<file path="src/rtl/spi_frame_receiver.sv">
// SPI mode-0 minion front end: synchronises cs/sclk/mosi into clk, deserialises one
// nbits word per chip-select frame into a push strobe and shifts a pull word onto miso.
module spi_frame_receiver #(
  parameter int unsigned nbits       = 32,
  parameter int unsigned sync_stages = 2
) (
  input  logic             clk,
  input  logic             rst,
  input  logic             cs,
  input  logic             sclk,
  input  logic             mosi,
  output logic             miso,
  output logic [nbits-1:0] push_msg,
  output logic             push_en,
  input  logic [nbits-1:0] pull_msg,
  output logic             pull_en,
  output logic             parity,
  output logic             frame_err
);
  localparam int unsigned   CW       = $clog2(nbits + 2);
  localparam logic [CW-1:0] CNT_FULL = CW'(nbits);
  localparam logic [CW-1:0] CNT_SAT  = CW'(nbits + 1);
  localparam logic [1:0]    FLUSH    = 2'(sync_stages);

  typedef enum logic [1:0] {IDLE, ACTIVE, DONE, RESYNC} state_e;

  logic [sync_stages-1:0] cs_sync_q, sclk_sync_q, mosi_sync_q;
  logic                   cs_hist_q, sclk_hist_q;
  logic                   cs_s, sclk_s, mosi_s;
  logic                   cs_rise, cs_fall, sclk_rise, sclk_fall;

  state_e                 state_q;
  logic [1:0]             flush_q;
  logic [CW-1:0]          cnt_q;
  logic [nbits-1:0]       rx_q, tx_q, push_msg_q;
  logic                   miso_q, push_en_q, pull_en_q, parity_q, frame_err_q;

  always_ff @(posedge clk) begin
    if (rst) begin
      cs_sync_q   <= '1;
      sclk_sync_q <= '0;
      mosi_sync_q <= '0;
      cs_hist_q   <= 1'b1;
      sclk_hist_q <= 1'b0;
    end else begin
      cs_sync_q   <= {cs_sync_q[sync_stages-2:0], cs};
      sclk_sync_q <= {sclk_sync_q[sync_stages-2:0], sclk};
      mosi_sync_q <= {mosi_sync_q[sync_stages-2:0], mosi};
      cs_hist_q   <= cs_s;
      sclk_hist_q <= sclk_s;
    end
  end

  assign cs_s      = cs_sync_q[sync_stages-1];
  assign sclk_s    = sclk_sync_q[sync_stages-1];
  assign mosi_s    = mosi_sync_q[sync_stages-1];
  assign cs_fall   = cs_hist_q & ~cs_s;
  assign cs_rise   = ~cs_hist_q & cs_s;
  assign sclk_rise = ~sclk_hist_q & sclk_s;
  assign sclk_fall = sclk_hist_q & ~sclk_s;

  always_ff @(posedge clk) begin
    if (rst) begin
      state_q     <= RESYNC;
      flush_q     <= FLUSH;
      cnt_q       <= '0;
      rx_q        <= '0;
      tx_q        <= '0;
      push_msg_q  <= '0;
      miso_q      <= 1'b0;
      push_en_q   <= 1'b0;
      pull_en_q   <= 1'b0;
      parity_q    <= 1'b0;
      frame_err_q <= 1'b0;
    end else begin
      push_en_q   <= 1'b0;
      pull_en_q   <= 1'b0;
      frame_err_q <= 1'b0;
      case (state_q)
        // The synchroniser still shows idle levels right after reset, so the cs
        // decision waits until the real pin level has flushed through it.
        RESYNC: begin
          if (flush_q != 2'd0) flush_q <= flush_q - 2'd1;
          else if (cs_s)       state_q <= IDLE;
        end
        IDLE: begin
          if (cs_fall) begin
            state_q   <= ACTIVE;
            pull_en_q <= 1'b1;
            cnt_q     <= '0;
            rx_q      <= '0;
          end
        end
        ACTIVE: begin
          if (cs_rise) begin
            state_q <= DONE;
          end else if (pull_en_q) begin
            // tx_q holds the bits still to follow the one already on miso.
            miso_q <= pull_msg[nbits-1];
            tx_q   <= {pull_msg[nbits-2:0], 1'b0};
          end else begin
            if (sclk_rise) begin
              if (cnt_q < CNT_FULL) rx_q <= {rx_q[nbits-2:0], mosi_s};
              if (cnt_q != CNT_SAT) cnt_q <= cnt_q + 1'b1;
            end
            if (sclk_fall) begin
              miso_q <= tx_q[nbits-1];
              tx_q   <= {tx_q[nbits-2:0], 1'b0};
            end
          end
        end
        DONE: begin
          if (cnt_q == CNT_FULL) begin
            push_en_q  <= 1'b1;
            push_msg_q <= rx_q;
            parity_q   <= ^rx_q;
          end else begin
            frame_err_q <= 1'b1;
          end
          state_q <= IDLE;
        end
      endcase
    end
  end

  assign miso      = miso_q;
  assign push_msg  = push_msg_q;
  assign push_en   = push_en_q;
  assign pull_en   = pull_en_q;
  assign parity    = parity_q;
  assign frame_err = frame_err_q;

endmodule
</file>
<file path="config.mk">
export PLATFORM = ihp-sg13g2
export DESIGN_NAME = spi_frame_receiver
export DESIGN_NICKNAME = d
export VERILOG_FILES = /design/src/rtl/spi_frame_receiver.sv
export SDC_FILE = /design/constraint.sdc
export NUM_CORES = 1
export LEC_CHECK = 0
export ABC_AREA = 0
export BUFFER_PORTS_ARGS = -buffer_cell sg13g2_buf_2
export CAP_MARGIN = 20
export CELL_PAD_IN_SITES_DETAIL_PLACEMENT = 1
export CELL_PAD_IN_SITES_GLOBAL_PLACEMENT = 2
export CORE_MARGIN = 18
export CORE_UTILIZATION = 39
export DETAILED_ROUTE_END_ITERATION = 10
export PLACE_DENSITY_LB_ADDON = 0.15
export SLEW_MARGIN = 15
export SYNTH_ARGS = -nofsm -noshare
export SYNTH_HDL_FRONTEND = slang
export SYNTH_SLANG_ARGS = --single-unit
</file>
<file path="constraint.sdc">
create_clock -name clk -period 1.4 [get_ports clk]
set_input_delay 0.07 -clock clk [delete_from_list [all_inputs] [get_ports clk]]
set_output_delay 0.07 -clock clk [all_outputs]
set_load 0.05 [all_outputs]
</file>
==> results of run 1 <==
## state kept, by name (all words and copies together) (netlist names)
name	flops
sclk_sync_q	2
cnt_q	6
parity	1
flush_q	2
frame_err	1
cs_hist_q	1
rx_q	32
sclk_hist_q	1
push_en	1
state_q	2
cs_sync_q	2
push_msg	32
miso	1
tx_q	31
mosi_sync_q	2
pull_en	1
## report_power, final
part / internal (mW) / switching, mW
logic: 0.218 / 0.313
registers: 4.64 / 0.0330
clock network: 3.40 / 1.33
## layer usage
layer   track usage, %  vias to the layer above
Metal1               -                     2643
Metal2            17.6                     2036
Metal3            10.8                       12
Metal4               0                        0
Metal5               0                        -
## synthesized netlist by cell type
cell / instances / share of area (%)
buf_1: 29 / 2.0
buf_16: 3 / 1.3
nor4_2: 2 / 0.42
a21oi_1: 130 / 11
buf_8: 7 / 1.6
dfrbpq_1: 118 / 55
nor2b_1: 39 / 3.4
and3_1: 1 / 0.12
nand2b_2: 1 / 0.14
or2_1: 5 / 0.44
nor2_1: 73 / 5.1
inv_1: 6 / 0.31
xor2_1: 8 / 1.1
a21o_1: 2 / 0.24
xnor2_1: 28 / 3.9
nand2_1: 102 / 7.1
nor4_1: 4 / 0.42
nand3_1: 36 / 3.1
nor3_1: 2 / 0.17
nand2_2: 1 / 0.10
nand4_1: 1 / 0.10
and2_2: 1 / 0.10
o21ai_1: 6 / 0.52
and2_1: 4 / 0.35
nand2b_1: 2 / 0.17
buf_2: 10 / 0.87
tiehi: 1 / 0.070
## logic make-up (layout without fill, tap and decap cells)
family	Yosys count	after routing	share of synthesized area (%)
buf+inv	55	248	6.09
xor+xnor	36	36	5.01
flops	118	118	55.5
compound gates	138	138	12.1
other cells	1	118	0.0697
simple gates	274	274	21.3
## repair_timing
item,CTS,global route
hold endpoints to repair,35,0
resized for setup,0,2
hold buffers,35,0
setup endpoints to repair,0,2
## area by class of cell
cell class	instances	area [um^2]	share of cell area, %
multi-input combinational	448	4000	28.4
clock inverter	10	54.4	0.386
timing repair buffer	183	1860	13.2
clock buffer	49	1500	10.7
tie	118	856	6.08
inverter	6	32.7	0.232
sequential	118	5780	41.0
## worst paths after layout
| path | startpoint | to | slack (ps) |
|---|---|---|---|
| setup reg to reg | state_q[1] | rx_q[12] | 120 |
| hold / removal | rst | mosi_sync_q[1] | 30 |
| hold reg to reg | mosi_sync_q[0] | mosi_sync_q[1] | 260 |
| setup / recovery | state_q[1] | rx_q[12] | 120 |
## worst max-delay path, cell delays in order (launching register included)
cell      delay [ps]
dfrbpq_1         190
nand2b_2         130
nor4_2           170
or2_1            140
and2_2           160
buf_4            140
nand3_1          100
a21oi_1          120
==> results.txt, run 1 <==
First-pass DRT Iterations: 4
MaxCap Viol Count: 0
htree depth: 5
largest net degree at the start of global routing: 17
Power Dens Cells: 705 nW/um^2
Placement Cell Area: 11900 um^2
Initial Utilization: 39.3%
number of global-route vias before repair: 5189
pre-CTS setup slack: 136 ps
GRT Total Usage: 6.91%
sink count of the clock tree: 118
worst clock skew: 4.23 ps
Clock transition at path regs: 20 ps
Cells after Synth: 622
worst hold margin: 32.6 ps
die width: 199 um
WS Path Type: reg2reg
layout net count: 961
Metal4 wire length: 64 um
Metal3 Routed Length: 8.33 mm
Setup Viol. Count Final: 0
CP Launch Type: flip-flop
ant diodes: 0
total grt overflow: 0
HP Class: in2reg
die area: 39800 um^2
Fin. Hold Viols: 0
fillcell total: 1791
Worst Hold Path Cells: 3
maximum vdd drop: 8.50 mV
Max Used Layer: Metal4
Die Y: 199 um
IO Count: 74
Final Critical Period: 1280 ps
placed insts: 838
Root Buffer: buf_8
unrepaired setup endpoints after global routing: false
CTS tree: done
result of the run: complete, but fails checks
Least-Margin Pin Slew: 199 ps
setup_tns: 0 ps
share of post-route cells with drive strength above 1: 15.8%
Worst Setup Slack, final: 115 ps
Ys Warns: 1
Fmax: 778 MHz
Mean Syn Cell Area: 16.8 um^2
clk buf depth: 3
Cell variety after synth: 27
Worst slew margin: 92.1%
initial antenna violation count: 0
kind of end point of the critical path: flip-flop
max-fanout violation count: 1
Mapped Area: 10400 um^2
input/output buffers: 73
worst-path fanout max: 8
WP data required: 1630 ps
most frequent cells in the layout: 130 x a21oi_1, 118 x dfrbpq_1, 118 x tiehi
drt wl/cell: 21.2 um
antenna-violating nets left: 0
Layout Cells excl Fill: 932
HPWL after DPL: 14.8 mm
Num CTS Buffers: 49
area added between synthesis and finish: 35.2%
Initial DRC Count: 119
row count: 43
Core ar.: 26500 um^2
first-pass GRT wire length: 32.2 mm
Final Core Density: 53.1%
Routed Metal2 length: 11.3 mm
FF+latch count, synth: 118
total setup buffers inserted after CTS: 0
Placer Congestion: 0.462
vias per cell: 5.03
fin area: 14100 um^2
commonest non-fill, non-tap cell in the layout: a21oi_1
register area share after synthesis: 55.5%
final total power: 9.93 mW
failing checks: max-fanout violations
static leakage: 776 nW
Via Count: 4691
Worst Path Arrival: 1520 ps
Well Taps: 0
final count of pins violating max slew: 0
Routed WL: 19.7 mm
final period utilization: 91.8%
Worst-Skew Late Latency: 370 ps
DRC viols: 0
r2r worst-path depth: 7
(Power assumes the default switching activity.)
==> run 2: changes to the inputs <==
- BUFFER_PORTS_ARGS: -buffer_cell sg13g2_buf_2 -> -buffer_cell sg13g2_buf_4
- clock period: 1.4 -> 1.2 ns (I/O delays scaled with it)
==> run 2 against run 1 <==
Net effect: clock skew is 0.60 ps higher; total power is 19% higher; non-clock buffer count is 34 higher; combinational power is 51% higher; routed wire length is 8.4% higher; die area stayed put; the run ends with max-fanout violations, negative setup slack unresolved.
==> results.txt, run 2 (same netlist as run 1, synthesis figures left out) <==
Layout Cells excl Fill: 967
Fmax: 823 MHz
vias per cell: 5.06
Sw Pwr: 2.02 mW
Root Buffer: buf_8
HPWL after DPL: 15.6 mm
Worst Path Arrival: 1450 ps
Clock transition at path regs: 20 ps
placed insts: 859
share of post-route cells with drive strength above 1: 18.3%
Critical Path Slowest Stage Cell: and2_2
CP Launch Type: flip-flop
worst-path fanout max: 8
clk buf depth: 3
initial antenna violation count: 0
delay-heaviest family, CP: simple AND/OR/NAND/NOR gates
Placer Congestion: 0.472
Worst-Skew Late Latency: 370 ps
IO Count: 74
Comb power frac: 6.8%
Via Count: 4889
Power Dens Cells: 785 nW/um^2
kind of end point of the critical path: flip-flop
first-pass GRT wire length: 34.7 mm
worst clock skew: 4.82 ps
result of the run: complete, but fails checks
Num CTS Buffers: 49
Buffers & Inverters on Critical Path: 1
die area: 39800 um^2
Initial DRC Count: 146
Fin. Hold Viols: 0
setup_tns: -14.5 ps
First-pass DRT Iterations: 4
drt wl/cell: 22.1 um
Pint: 9.79 mW
Routed Metal2 length: 12.6 mm
GRT Total Usage: 7.51%
static leakage: 735 nW
layout net count: 995
Routed WL: 21.4 mm
Well Taps: 0
number of global-route vias before repair: 5538
r2r setup slk: -10 ps
htree depth: 5
fin area: 15000 um^2
die width: 199 um
DRC viols: 0
Seq pwr share: 46.2%
HP Class: in2reg
area added between synthesis and finish: 44.4%
WP data required: 1440 ps
most frequent cells in the layout: 129 x a21oi_1, 118 x tiehi, 114 x dfrbpq_1
Placement Cell Area: 12600 um^2
largest net degree at the start of global routing: 17
Final Critical Period: 1210 ps
Max stage delay on crit path: 190 ps
Core ar.: 26500 um^2
Net Sw Frac: 17.1%
maximum vdd drop: 8.04 mV
Worst slew margin: 92.8%
final period utilization: 101%
CTS tree: done
clock network fraction of total power: 47.0%
final count of pins violating max slew: 0
failing checks: max-fanout violations, negative setup slack
antenna-violating nets left: 0
input/output buffers: 73
sink count of the clock tree: 118
Initial Utilization: 39.3%
row count: 43
Worst Setup Slack, final: -14.5 ps
max-fanout violation count: 1
Die Y: 199 um
commonest non-fill, non-tap cell in the layout: a21oi_1
ant diodes: 0
total grt overflow: 0
Least-Margin Pin Slew: 179 ps
Setup Viol. Count Final: 1
MaxCap Viol Count: 0
Metal3 Routed Length: 8.75 mm
unrepaired setup endpoints after global routing: true
Cell Chain, Critical Path: nand2b_2 -> nor4_2 -> or2_1 -> and2_2 -> buf_8 -> nand3_1 -> a21oi_1
WS Path Type: reg2reg
Metal4 wire length: 37 um
-- run 2: final timing paths --
kind                        from              to  cells after the start
setup reg to reg      state_q[1]        rx_q[13]                      7
setup / recovery      state_q[1]        rx_q[13]                      7
hold reg to reg   sclk_sync_q[0]  sclk_sync_q[1]                      1
hold / removal              sclk  sclk_sync_q[0]                      3
-- run 2: power groups by stage --
stage / Sequential, mW / Combinational [mW] / Clock (mW)
2_1_floorplan: 5.48 / 0.507 / 0
3_3_place_gp: 5.48 / 0.636 / 0
3_5_place_dp: 5.49 / 0.656 / 0
4_1_cts: 5.45 / 0.736 / 5.63
5_1_grt: 5.45 / 0.884 / 5.84
6_report: 5.45 / 0.804 / 5.56
-- run 2: cell type report --
cell class | count | area (um^2)
Multi-Input combinational cell | 448 | 4030
Fill cell | 1757 | 11500
Timing Repair Buffer | 217 | 2780
Clock buffer | 50 | 1510
Clock inverter | 10 | 54.4
Tie cell | 118 | 856
Sequential cell | 118 | 5790
Inverter | 6 | 32.7
-- run 2: routing by layer --
layer	track usage [%]	vias up	part of all wire, %
Metal4	0	0	0.17
Metal5	0	-	0
Metal3	11.4	14	41
Metal1	-	2713	-
Metal2	19.5	2162	59
-- run 2: through the flow --
step	setup WS, ps	hold slack, ps	util, %	total power [mW]
global placement	15.4	216	47.7	6.12
global route	-64.0	207	56.7	12.2
CTS	6.72	201	55.9	11.8
detailed placement	-13.4	215	47.7	6.14
floorplan	-1.00	150	-	5.99
finish	-14.5	223	56.7	11.8
-- run 2: repair_timing --
action                     4_1_cts  5_1_grt
setup endpoints to repair       17       88
hold endpoints to repair        39        0
resized for setup                6       29
setup buffers                    1       11
pin swaps                        0       11
hold buffers                    36        0
-- run 2: tightest hold or removal path, cell delays in order --
cell,delay (ps)
dlygate4sd3_1,360
buf_4,70
nor2b_1,60
==> run 3: changes to the inputs <==
- CORE_MARGIN: 18 -> 20
- PLACE_DENSITY: not set -> 0.88
- PLACE_DENSITY_LB_ADDON: 0.15 -> not set
==> run 3 against run 2 <==
Net effect: the run still ends with max-fanout violations, negative setup slack unresolved; highest routed layer unchanged; sequential cell count did not move; register-to-register slack barely moved; routed wire length rose by 4.1%; utilization rose by 1.4 points; clock-buffer cell count fell by 1; combinational power fell by 6.5%; global-route usage fell by 0.29 points; critical path depth did not move; sequential power barely moved; cell area barely moved; sequential share of layout area barely moved.
==> results.txt, run 3 (same netlist as run 1, synthesis figures left out) <==
worst clock skew: 8.48 ps
final total power: 11.7 mW
Comb power frac: 6.4%
number of global-route vias before repair: 5397
Max stage delay on crit path: 180 ps
Metal3 Routed Length: 9.18 mm
HP Class: in2reg
CP Launch Type: flip-flop
Setup Viol. Count Final: 4
Routed WL: 22.2 mm
first-pass GRT wire length: 35.1 mm
commonest non-fill, non-tap cell in the layout: a21oi_1
htree depth: 5
Fmax: 819 MHz
die area: 41400 um^2
die width: 203 um
input/output buffers: 73
Worst-Skew Late Latency: 370 ps
Initial DRC Count: 142
HPWL after DPL: 15.9 mm
First-pass DRT Iterations: 4
sink count of the clock tree: 118
largest net degree at the start of global routing: 17
Buffers & Inverters on Critical Path: 1
WS Path Type: reg2reg
final count of pins violating max slew: 0
IO Count: 74
MaxCap Viol Count: 0
Worst slew margin: 92.5%
most frequent cells in the layout: 126 x a21oi_1, 118 x tiehi, 112 x dfrbpq_1
maximum vdd drop: 16.6 mV
layout net count: 988
Placer Congestion: 0.501
share of post-route cells with drive strength above 1: 20.5%
result of the run: complete, but fails checks
failing checks: max-fanout violations, negative setup slack
Max Used Layer: Metal4
Via Count: 4893
CTS tree: done
pre-CTS setup slack: -41.4 ps
Core ar.: 25900 um^2
Final Critical Period: 1220 ps
Root Buffer: buf_8
vias per cell: 5.10
Cell Chain, Critical Path: nand2b_1 -> nor4_2 -> or2_1 -> and2_2 -> buf_2 -> nand3_1 -> a21oi_2
initial antenna violation count: 0
Metal4 wire length: 135 um
ant diodes: 0
worst-path fanout max: 6
Pint: 9.74 mW
Worst Path Arrival: 1460 ps
Sw Pwr: 2.00 mW
area added between synthesis and finish: 44.5%
Initial Utilization: 40.2%
clk buf depth: 3
Clock transition at path regs: 30 ps
GRT Total Usage: 7.22%
unrepaired setup endpoints after global routing: true
Worst Setup Slack, final: -20.4 ps
kind of end point of the critical path: flip-flop
Critical Path Slowest Stage Cell: dfrbpq_2
Well Taps: 0
DRC viols: 0
clock network fraction of total power: 47.2%
max-fanout violation count: 1
Die Y: 203 um
delay-heaviest family, CP: simple AND/OR/NAND/NOR gates
row count: 42
antenna-violating nets left: 0
worst hold margin: 11.7 ps
Routed Metal2 length: 12.9 mm
Net Sw Frac: 17.0%
Fin. Hold Viols: 0
Power Dens Cells: 780 nW/um^2
Least-Margin Pin Slew: 189 ps
total grt overflow: 0
static leakage: 697 nW
drt wl/cell: 23.2 um
final period utilization: 102%
Num CTS Buffers: 49
WP data required: 1440 ps
Seq pwr share: 46.4%
-- run 3: worst paths after layout --
kind | startpoint | endpoint | slack, ps | cells past startpoint
worst max-delay path | pull_en | rx_q[27] | -20 | 7
worst min register to register | mosi_sync_q[0] | mosi_sync_q[1] | 260 | 1
worst min-delay path | rst | cnt_q[0] | 10 | 3
worst max register to register | pull_en | rx_q[27] | -20 | 7
-- run 3: power by group through the flow --
stage / combinational (mW) / sequential (mW) / clock, mW
6_report: 0.752 / 5.45 / 5.54
5_1_grt: 0.826 / 5.45 / 5.82
4_1_cts: 0.696 / 5.45 / 5.61
3_5_place_dp: 0.601 / 5.49 / 0
3_3_place_gp: 0.585 / 5.48 / 0
2_1_floorplan: 0.507 / 5.48 / 0
-- run 3: worst min-delay path: cells and delay by family --
| kind | cells | cell delay, ps |
|---|---|---|
| AND/OR/NAND/NOR | 2 | 200 |
| buffers and inverters | 1 | 80 |
-- run 3: routing by layer --
metal / global-route usage, % / vias up
Metal1: - / 2689
Metal2: 18.9 / 2171
Metal3: 10.9 / 33
Metal4: 0 / 0
Metal5: 0 / -
-- run 3: final cells by class --
| type | instances | area, um^2 |
|---|---|---|
| Multi-Input combinational cell | 448 | 4080 |
| Fill cell | 1686 | 10900 |
| Timing Repair Buffer | 210 | 2730 |
| Clock buffer | 49 | 1500 |
| Inverter | 6 | 34.5 |
| Tie cell | 118 | 856 |
| Clock inverter | 10 | 54.4 |
| Sequential cell | 118 | 5790 |
-- run 3: stage by stage --
step | util, % | instance area [um^2] | setup TNS (ps) | instances
2_1_floorplan | - | 11300 | -19.2 | 739
3_3_place_gp | 48.5 | 12600 | 0 | 852
3_5_place_dp | 48.5 | 12600 | -162 | 852
4_1_cts | 57.1 | 14800 | -70.2 | 954
5_1_grt | 58.1 | 15100 | -1560 | 959
6_report | 58.1 | 15100 | -28.7 | 959
-- run 3: timing repair --
item	CTS	global route
pin swaps	7	15
endpoints found under the hold margin	41	1
setup buffers	8	6
endpoints found under the setup margin	42	84
hold buffers	35	1
resized for setup	9	49
